<file path="src/rtl/keyboard_matrix.sv">
// Keyboard matrix: the Pi writes rows, and the CPU selects a row via PIA1 PORTA and reads it via PORTB.
// Optional build macro KEYBOARD_MATRIX_STALE_CLEAR_EN releases all keys after STALE_TICKS idle cycles.
module keyboard_matrix #(
  parameter int          NUM_ROWS    = 10,
  parameter int          NUM_COLS    = 8,
  parameter logic [15:0] BASE_ADDR   = 16'hE800,
  parameter logic [23:0] STALE_TICKS = 24'd1_600_000
) (
  input  logic                clk,
  input  logic                reset_b,
  input  logic [15:0]         pi_addr,
  input  logic [7:0]          pi_data,
  input  logic                pi_wr_strobe,
  input  logic [1:0]          bus_addr,
  input  logic [7:0]          bus_data_in,
  input  logic                pia1_enabled_in,
  input  logic                io_read,
  input  logic                cpu_write,
  output logic [NUM_COLS-1:0] kbd_data_out,
  output logic                kbd_enable,
  output logic                any_key
);

  localparam logic [NUM_COLS-1:0] ONES     = {NUM_COLS{1'b1}};
  localparam logic [15:0]         ROWS_W16 = 16'(NUM_ROWS);

  logic [1:0]          rst_sync_r;
  logic                rst_n_s;
  logic [NUM_COLS-1:0] matrix_r [NUM_ROWS];
  logic [NUM_COLS-1:0] kbd_data_r;
  logic [NUM_COLS-1:0] sel_row_s;
  logic [15:0]         pi_off_s;
  logic [3:0]          pi_row_s;
  logic                pi_hit_s;
  logic                wr_porta_s, wr_porta_r;
  logic                rd_portb_s, rd_portb_r;
  logic                rd_rise_s, wr_fall_s;
  logic [3:0]          row_sel_r;
  logic                and_all_s;
  logic                any_key_r;
  logic                stale_clr_s;
  logic                unused_s;

  // Reset synchronizer: asserts immediately, releases on the second clk edge.
  always_ff @(posedge clk or negedge reset_b) begin
    if (!reset_b) rst_sync_r <= 2'b00;
    else          rst_sync_r <= {rst_sync_r[0], 1'b1};
  end
  assign rst_n_s = rst_sync_r[1];

  assign pi_off_s   = pi_addr - BASE_ADDR;
  assign pi_row_s   = pi_off_s[3:0];
  assign pi_hit_s   = pi_wr_strobe && (pi_addr >= BASE_ADDR) && (pi_off_s < ROWS_W16);
  assign wr_porta_s = cpu_write & pia1_enabled_in & (bus_addr == 2'd0);
  assign rd_portb_s = io_read & pia1_enabled_in & (bus_addr == 2'd2);
  assign wr_fall_s  = wr_porta_r & ~wr_porta_s;
  assign rd_rise_s  = rd_portb_s & ~rd_portb_r;
  assign unused_s   = ^bus_data_in[7:4];

`ifdef KEYBOARD_MATRIX_STALE_CLEAR_EN
  localparam logic [23:0] STALE_MAX = STALE_TICKS - 24'd1;
  logic [23:0] stale_cnt_r;

  // Saturating idle counter, restarted by every in-window Pi write.
  always_ff @(posedge clk or negedge rst_n_s) begin
    if (!rst_n_s)                    stale_cnt_r <= 24'd0;
    else if (pi_hit_s)               stale_cnt_r <= 24'd0;
    else if (stale_cnt_r != STALE_MAX) stale_cnt_r <= stale_cnt_r + 24'd1;
  end
  assign stale_clr_s = (stale_cnt_r == STALE_MAX);
`else
  assign stale_clr_s = 1'b0;
`endif

  // Matrix rows; a Pi write to a row takes priority over the stale clear.
  always_ff @(posedge clk or negedge rst_n_s) begin
    if (!rst_n_s) begin
      for (int r = 0; r < NUM_ROWS; r++) matrix_r[r] <= ONES;
    end else begin
      for (int r = 0; r < NUM_ROWS; r++) begin
        if (pi_hit_s && (pi_row_s == 4'(r))) matrix_r[r] <= pi_data[NUM_COLS-1:0];
        else if (stale_clr_s)                matrix_r[r] <= ONES;
      end
    end
  end

  // Row mux; selects beyond the matrix read as released keys.
  always_comb begin
    sel_row_s = ONES;
    and_all_s = 1'b1;
    for (int r = 0; r < NUM_ROWS; r++) begin
      sel_row_s = (row_sel_r == 4'(r)) ? matrix_r[r] : sel_row_s;
      and_all_s = and_all_s & (&matrix_r[r]);
    end
  end

  // Bus edge detectors, row select, PORTB capture and key-down flag.
  always_ff @(posedge clk or negedge rst_n_s) begin
    if (!rst_n_s) begin
      wr_porta_r <= 1'b1;
      rd_portb_r <= 1'b1;
      row_sel_r  <= 4'd0;
      kbd_data_r <= ONES;
      any_key_r  <= 1'b0;
    end else begin
      wr_porta_r <= wr_porta_s;
      rd_portb_r <= rd_portb_s;
      any_key_r  <= ~and_all_s;
      if (wr_fall_s) row_sel_r  <= bus_data_in[3:0];
      if (rd_rise_s) kbd_data_r <= sel_row_s;
    end
  end

  assign kbd_data_out = kbd_data_r;
  assign any_key      = any_key_r;
  // With nothing pressed the read falls through to PIA1.
  assign kbd_enable   = rd_portb_s & (kbd_data_r != ONES);

endmodule

</file>
<file path="config.mk">
export PLATFORM = ihp-sg13g2
export DESIGN_NAME = keyboard_matrix
export DESIGN_NICKNAME = d
export VERILOG_FILES = /design/src/rtl/keyboard_matrix.sv
export SDC_FILE = /design/constraint.sdc
export NUM_CORES = 1
export LEC_CHECK = 0
export CAP_MARGIN = 10
export CORE_MARGIN = 35
export CORE_UTILIZATION = 50
export CTS_BUF_LIST = sg13g2_buf_4 sg13g2_buf_8 sg13g2_buf_16
export DETAILED_ROUTE_END_ITERATION = 7
export DONT_BUFFER_PORTS = 1
export PLACE_DENSITY = 0.68
export SYNTH_ARGS = -nofsm -noshare
export SYNTH_HDL_FRONTEND = slang
export SYNTH_SLANG_ARGS = --single-unit
</file>
<file path="constraint.sdc">
create_clock -name clk -period 2.6 [get_ports clk]
set_input_delay 0.78 -clock clk [delete_from_list [all_inputs] [get_ports clk]]
set_output_delay 0.78 -clock clk [all_outputs]
set_load 0.02 [all_outputs]
</file>
==> results of run 1 <==
-- state kept, by name, summed over array words and instances (netlist names) --
| signal | cells |
|---|---|
| matrix_r | 80 |
| any_key | 1 |
| row_sel_r | 4 |
| rst_sync_r | 2 |
| kbd_data_out | 8 |
| rd_portb_r | 1 |
| wr_porta_r | 1 |
-- cell usage in the layout (no fill, tap or decap), types with 3 or more instances in the layout --
| cell | Yosys | final |
|---|---|---|
| nand2_1 | 104 | 104 |
| o21ai_1 | 100 | 100 |
| dfrbpq_1 | 97 | 97 |
| buf_1 | 12 | 50 |
| nand3_1 | 30 | 30 |
| inv_1 | 11 | 26 |
| nor4_1 | 26 | 26 |
| nand2b_1 | 20 | 20 |
| mux2_1 | 16 | 16 |
| buf_16 | 0 | 16 |
| a22oi_1 | 11 | 11 |
| nand3b_1 | 10 | 10 |
| nand4_1 | 9 | 9 |
| or2_1 | 9 | 9 |
| a21o_1 | 7 | 7 |
| a221oi_1 | 7 | 7 |
| nor2b_1 | 4 | 4 |
| nor3_1 | 4 | 4 |
| and2_1 | 3 | 3 |
| nor2_1 | 3 | 3 |
| buf_2 | 13 | 3 |
-- where the power goes --
part	internal (W)	switching, W	total, W
combinational	0.000121	0.000188	0.000309
sequential	0.00206	0.0000278	0.00209
clock	0.000958	0.000464	0.00142
-- kinds of logic (layout without fill, tap and decap cells) --
| logic type | after synthesis | count (layout) | synth area share [%] |
|---|---|---|---|
| flip-flops | 97 | 97 | 52.35 |
| buffers and inverters | 58 | 96 | 6.936 |
| AND/OR/NAND/NOR | 233 | 233 | 22.99 |
| other | 1 | 1 | 0.07996 |
| AO/OA/AOI/OAI | 127 | 127 | 13.61 |
| multiplexers | 18 | 18 | 4.038 |
-- layer usage --
metal / track usage [%] / vias to the layer above / wire length, um
Metal3: 10.78 / 147 / 9552
Metal4: 0.1134 / 2 / 767
Metal1: - / 2019 / -
Metal5: 0 / - / 15
Metal2: 13.78 / 1972 / 8930
-- worst max path at each step --
stage | depth (start not counted) | end | from
after global placement | 5 | matrix_r[48] | pi_addr[9]
final | 3 | kbd_enable | pia1_enabled_in
after detailed placement | 6 | matrix_r[48] | pi_addr[9]
after floorplan | 0 | any_key | rst_sync_r[1]
after global routing | 3 | kbd_enable | pia1_enabled_in
after CTS | 3 | kbd_enable | pia1_enabled_in
-- per-stage QoR --
| stage | cells | setup slack, ps |
|---|---|---|
| 6_report | 572 | 571.4 |
| 5_1_grt | 572 | 483.7 |
| 4_1_cts | 572 | 549.4 |
| 3_5_place_dp | 540 | 534.6 |
| 3_3_place_gp | 540 | 553.2 |
| 2_1_floorplan | 534 | 613.9 |
-- final cells by class --
class                      count  area share (%)
inverter                      11          0.6160
multi-input combinational    378           37.95
tie                            1         0.07467
clock inverter                15          0.8400
clock buffer                  17           7.616
timing repair buffer          53           4.013
sequential                    97           48.89
==> reports/metrics.cfg, run 1 <==
[clock_network]
cts_sinks=97
clock_latency_ps=460
root_buffer=buf_4
numCtsBuffers=17
cts_max_level=4
cts_tree=built
path_clk_slew_ps=40
cts_resized=0
cts_setup_buffers=0
cts_max_path_buffers=2
hold_buffers=0

[global_route]
grt_max_degree=17
grt_pass1_vias=4030
antenna_found_initial=0
grt.total_usage_pct=6.097
grt_pass1_wl_mm=28.93
gr-total-overflow=0

[worst_hold_path]
hold_path.class=reg2reg
min_from=rst_sync_r[0]
hold_depth=0
holdPathEnd=rst_sync_r[1]

[finish]
final_area_um2=9720
multi_input_area_um2=3689
nets=599
num_antenna_cells=0
fillers=921
drive_above_1_share_pct=4.895
syn2layout_area_growth_pct=7.076
post-route-util_pct=56.27
seq_area_um2=4752

[synthesis]
ys_seq_area_share_pct=52.35
yosysWarnings=1
synth.top_cell.area_share_pct=52.35
ys_top_cells_by_count=nand2_1 (104), o21ai_1 (100), dfrbpq_1 (97)
yosysTopAreaCell=dfrbpq_1
avgSynthCellArea_um2=17.00
synth_area_leaders=dfrbpq_1 (52%), o21ai_1 (10%), nand2_1 (8.3%)
ys_ff_latch=97
synth_ff_type=dfrbpq_1
syn_area_um2=9077
syn_nets=574
synthCells=534
synth.most_common_cell=nand2_1
yosysUniqueCellTypes=33

[floorplan]
io_pins=50
num_rows=34
die_x_um=204.7
nWellTaps=0
initial_core_util_pct=52.55
die_h_um=204.7
core-area_um2=17270
die_area_um2=41920

[placed_design]
gp_congestion=0.5399
io_buffers=0
place_hpwl_mm=14.92
placed_cell_area_um2=8898

[worst_setup_path]
cp.required_ps=1820
crit_type=in2out
r2r-start=row_sel_r[0]
worstPathArrival_ps=1250
cp-start-kind=input port
rrSetupSlack_ps=1070
crit_path_end_kind=primary output
rr_endpoint=kbd_data_out[7]
slowest_delay_ps=210
cp_top_family=simple AND/OR/NAND/NOR gates
critPathBufInv=0
crit_chain=nor2b_1 > nand3_1 > a21oi_1
slowest_stage=a21oi_1
crit_fanout=3
ff2ff_path_depth=8

[power]
power_w=0.003822
p_leak_nw=530.8
power_density_nw_per_um2=393.2
vdd_drop_max_v=0.005013

[drt]
drt-pass1-iter-count=5
ant_nets=0
viasPerCell=7.238
wl_per_cell_um=33.68
vias=4140
drt-total-wl_mm=19.27
drt_iter0_markers=238
drcViolationCount=0

[timing]
slew_viol_final=0
tns_ps=0
period_share_pct=78.02
post-route-min-period_ps=2029
max_freq_ghz=0.4930
whs_ps=194.3
max_slew.worst_pin.slew_ps=438.2
relSlewSlack_pct=82.52
finalClockSkew_ps=3.563
rsz0062_at_grt=no
drv_fanout=1
finalHoldViolations=0
setup_viol=0

[outcome]
outcome=finished, violations left
violations=max-fanout violations

[flow_run]
max_cap_viol_count=0

Power figures use the tool's default switching activity.
==> inputs of run 2 (changes only) <==
ABC_AREA = 1   (was not set)
PLACE_DENSITY = 0.67   (was 0.68)
clock period = 1.9 ns   (was 2.6 ns; I/O delays follow)
==> reports/metrics.cfg, run 2 <==
[synthesis]
ys_top_cells_by_count=nand2_1 (132), dfrbpq_1 (97), o21ai_1 (81)
synthCells=603
synth.most_common_cell=nand2_1
synth.top_cell.area_share_pct=49.85
avgSynthCellArea_um2=15.81
yosysUniqueCellTypes=27
synth_ff_type=dfrbpq_1
yosysWarnings=1
ys_seq_area_share_pct=49.85
synth_area_leaders=dfrbpq_1 (50%), nand2_1 (10%), o21ai_1 (7.7%)
ys_ff_latch=97
syn_area_um2=9533
yosysTopAreaCell=dfrbpq_1
syn_nets=643

[power]
switching_share_pct=18.20
seqPwrFrac_pct=55.4
p_int_w=0.004258
p_leak_nw=569.3
clockPowerShare_pct=37.5
power_density_nw_per_um2=517.1
switching_power_w=0.0009476
p_comb_share_pct=7.1
vdd_drop_max_v=0.01042

[drt]
metal4WireLength_um=581
ant_nets=0
drt-pass1-iter-count=4
drt_iter0_markers=258
metal3WireLength_mm=8.630
drt-total-wl_mm=18.81
vias=4139
viasPerCell=6.338
wl_per_cell_um=28.80
drcViolationCount=0
drt-metal2-wl_mm=9.568

[outcome]
outcome=finished, violations left
violations=max-fanout violations

[flow_run]
max_cap_viol_count=0

[placed_design]
place_inst=621
place_hpwl_mm=14.43
gp_congestion=0.5092
io_buffers=0

[clock_network]
hold_buffers=0
root_buffer=buf_4
cts_resized=0
cts_max_path_buffers=2
cts_setup_buffers=0
cts_sinks=97
cts_max_level=4
cts_tree=built
path_clk_slew_ps=40
clock_latency_ps=460
numCtsBuffers=17

[worst_setup_path]
cp-start-kind=input port
critPathBufInv=2
crit_type=in2out
worstPathArrival_ps=1120
slowest_delay_ps=220
cp-endpoint=kbd_enable
crit_fanout=2
crit_chain=inv_1 > nand2_1 > nor3_1 > inv_1 > a21oi_1
slowest_stage=a21oi_1
cp_top_family=compound AO/OA/AOI/OAI gates
r2r-start=row_sel_r[2]
ff2ff_path_depth=13
crit_path_end_kind=primary output
rr_endpoint=kbd_data_out[0]
rrSetupSlack_ps=350
cp.required_ps=1330
crit_cells=5
critPathMostFrequentCell=inv_1
cp-startpoint=bus_addr[0]

[global_route]
grt.total_usage_pct=5.822
antenna_found_initial=0
grt_pass1_vias=4207
grt_pass1_wl_mm=28.41
grt_max_degree=17
gr-total-overflow=0

[timing]
drv_fanout=1
rsz0062_at_grt=no
max_freq_ghz=0.5926
post-route-min-period_ps=1688
relSlewSlack_pct=82.54
slew_viol_final=0
period_share_pct=88.82
setup_viol=0
max_slew.worst_pin.slew_ps=437.7
finalHoldViolations=0
tns_ps=0
finalClockSkew_ps=11.20

[floorplan]
die_x_um=208.1
io_pins=50
num_rows=35
die_area_um2=43300
core-area_um2=18230
nWellTaps=0
die_h_um=208.1
initial_core_util_pct=52.30

[finish]
num_antenna_cells=0
finalNonFillerCells=653
syn2layout_area_growth_pct=5.615
final_common_cell=nand2_1
most-common-layout-cells=nand2_1 (132), dfrbpq_1 (96), o21ai_1 (81)
drive_above_1_share_pct=14.24
regMostFlops=matrix_r
nets=680
largest_register_ff_count=80

[worst_hold_path]
hold_depth=1
min_from=pi_data[0]
hold_path.class=in2reg

[run 2: cell count changes after synthesis, sizes merged, moves of 18 or more]
cell	change
a21oi	+43
nor2	+26
nand2	+72
nand2b	-18
o21ai	-19
inv	+35
[run 2: per-stage QoR]
stage | utilization [%] | setup slack [ps] | hold WS, ps | cell area [um^2] | power [W]
CTS | 55.24 | 196.2 | 173.5 | 10070 | 0.005239
detailed placement | 50.73 | 149.6 | 189.1 | 9246 | 0.003284
floorplan | - | 335.5 | 183.6 | 9535 | 0.003228
finish | 55.24 | 212.4 | 186.5 | 10070 | 0.005206
global placement | 50.73 | 156.9 | 187.0 | 9246 | 0.003271
global route | 55.24 | 139.1 | 155.9 | 10070 | 0.005364
[run 2: cell families (layout without fill, tap and decap cells)]
family | after synthesis | after routing | share of synthesized area, %
buffers and inverters | 84 | 134 | 10.32
DFF | 97 | 97 | 49.85
other | 1 | 1 | 0.07613
AOI/OAI and AO/OA | 126 | 126 | 12.45
and+or+nand+nor | 295 | 295 | 27.31
[run 2: how the worst min path moves through the flow]
stage,end,slack (ps)
6_report,matrix_r[0],190
4_1_cts,matrix_r[0],170
5_1_grt,matrix_r[0],160
3_5_place_dp,rst_sync_r[1],190
3_3_place_gp,rst_sync_r[1],190
2_1_floorplan,rst_sync_r[1],180
[run 2: area by class of cell]
| class | count | area (um^2) |
|---|---|---|
| Tie cell | 1 | 7.258 |
| Timing Repair Buffer | 56 | 420.9 |
| Sequential cell | 97 | 4754 |
| Multi-Input combinational cell | 421 | 3790 |
| Fill cell | 998 | 8158 |
| Clock inverter | 15 | 81.65 |
| Inverter | 46 | 274.0 |
| Clock buffer | 17 | 740.3 |
[run 2: per-layer routing]
| metal | vias up | global-route usage [%] | part of all wire, % |
|---|---|---|---|
| Metal4 | 2 | 0 | 3.1 |
| Metal2 | 1909 | 13.89 | 51 |
| Metal1 | 2154 | - | - |
| Metal5 | - | 0 | 0.14 |
| Metal3 | 74 | 9.804 | 46 |
[run 2: power groups by stage]
stage	clock network, W	registers, W	logic [W]
5_1_grt	0.00207	0.00289	0.000410
2_1_floorplan	0	0.00291	0.000316
6_report	0.00195	0.00288	0.000369
3_5_place_dp	0	0.00291	0.000369
3_3_place_gp	0	0.00291	0.000360
4_1_cts	0.00199	0.00288	0.000372
[run 2: worst reg2reg max path, stage delays in order, from the launching register on]
cell and delay, ps:
dfrbpq_1 260, inv_4 50, nor2_1 240, nand2_2 190, inv_4 100, buf_1 180
nor2_1 70, nand2_1 50, nand2_1 70, nand2_1 40, nand2_1 70, nand2_2 40
nand2_2 50, nand2_2 30
==> inputs of run 3 (changes only) <==
BUFFER_PORTS_ARGS = -buffer_cell sg13g2_buf_4   (was not set)
DONT_BUFFER_PORTS = not set   (was 1)
PLACE_DENSITY = 0.71   (was 0.67)
==> reports/metrics.cfg, run 3 (synthesis gave the netlist of run 2 again) <==
[flow_run]
max_cap_viol_count=0

[floorplan]
num_rows=35
core-area_um2=18230
io_pins=50
initial_core_util_pct=52.30
nWellTaps=0
die_area_um2=43300
die_h_um=208.1
die_x_um=208.1

[finish]
num_antenna_cells=0
drive_above_1_share_pct=19.92
nets=735
largest_register_ff_count=80
syn2layout_area_growth_pct=13.46
regMostFlops=matrix_r
most-common-layout-cells=nand2_1 (132), dfrbpq_1 (96), o21ai_1 (81)
fillers=959
final_common_cell=nand2_1

[timing]
rsz0062_at_grt=no
drv_fanout=1
max_slew.worst_pin.slew_ps=363.5
setup_viol=0
post-route-min-period_ps=1731
max_freq_ghz=0.5776
tns_ps=0
slew_viol_final=0
finalHoldViolations=0
finalClockSkew_ps=2.965
period_share_pct=91.13
worst_slack_ps=168.6
relSlewSlack_pct=85.50

[global_route]
grt.total_usage_pct=5.985
grt_max_degree=17
grt_pass1_wl_mm=29.07
antenna_found_initial=0
grt_pass1_vias=4311
gr-total-overflow=0

[power]
power_density_nw_per_um2=493.2
p_leak_nw=536.1
vdd_drop_max_v=0.009387

[worst_setup_path]
crit_type=in2out
cp.required_ps=1330
worstPathArrival_ps=1160
crit_path_end_kind=primary output
crit_fanout=2
cp-start-kind=input port

[drt]
drt_iter0_markers=226
drcViolationCount=0
ant_nets=0
viasPerCell=6.229
drt-total-wl_mm=19.37
drt-metal2-wl_mm=10.29
metal4WireLength_um=651
metal3WireLength_mm=8.426
drt-pass1-iter-count=4
wl_per_cell_um=27.36
vias=4410

[placed_design]
pre_cts_ws_ps=52.63
place_hpwl_mm=15.36
gp_congestion=0.5098
io_buffers=45

[clock_network]
hold_buffers=0
path_clk_slew_ps=40
cts_sinks=97
root_buffer=buf_4
cts_tree=built
clock_latency_ps=460
cts_setup_buffers=0
numCtsBuffers=17
cts_max_path_buffers=2
cts_resized=0
cts_max_level=4

[outcome]
outcome=finished, violations left
violations=max-fanout violations

[worst_hold_path]
hold_path.class=reg2reg

## run 3: layout make-up
class                   count  area (um^2)  area share, %
clock buffers              17        740.3          6.845
clock inverters            15        81.65         0.7549
inverters                  46        274.0          2.533
multi-input cells         421         3790          35.04
flip-flops and latches     97         4754          43.95
tie cells                   1        7.258        0.06710
repair buffers            111         1168          10.80
## run 3: path summary, 6_finish.rpt
check	to	slack [ps]	startpoint	cells past startpoint
max	kbd_enable	170	bus_addr[0]	7
min	rst_sync_r[1]	200	rst_sync_r[0]	0
max reg2reg	kbd_data_out[5]	400	row_sel_r[0]	12
min reg2reg	rst_sync_r[1]	200	rst_sync_r[0]	0
max in group asynchronous	matrix_r[26]	880	rst_sync_r[1]	3
min in group asynchronous	rst_sync_r[1]	280	reset_b	1
## run 3: critical path, stage by stage
cell and delay, ps:
buf_4 60, inv_1 40, nand2_1 50, nor3_1 150, inv_1 80, a21oi_1 90
buf_4 120
## run 3: per-stage QoR
step           hold WS, ps  power, W  instance area (um^2)  util (%)  instances
5_1_grt              204.5  0.005492                 10820     59.34        708
3_5_place_dp         190.4  0.003412                  9994     54.83        676
2_1_floorplan        183.6  0.003228                  9535         -        603
4_1_cts              200.6  0.005357                 10820     59.34        708
6_report             198.1  0.005334                 10820     59.34        708
3_3_place_gp         186.0  0.003398                  9994     54.83        676
## run 3: per-layer routing
| metal | GRT usage, % | part of all wire [%] |
|---|---|---|
| Metal5 | 0 | 0 |
| Metal4 | 0.1018 | 3.4 |
| Metal3 | 9.619 | 44 |
| Metal2 | 14.75 | 53 |
## run 3: report_power, final
part	switching (W)	total (W)	internal, W
Sequential	0.0000451	0.00288	0.00284
Combinational	0.000307	0.000498	0.000191
Clock	0.000645	0.00196	0.00131
Total	0.000998	0.00533	0.00434
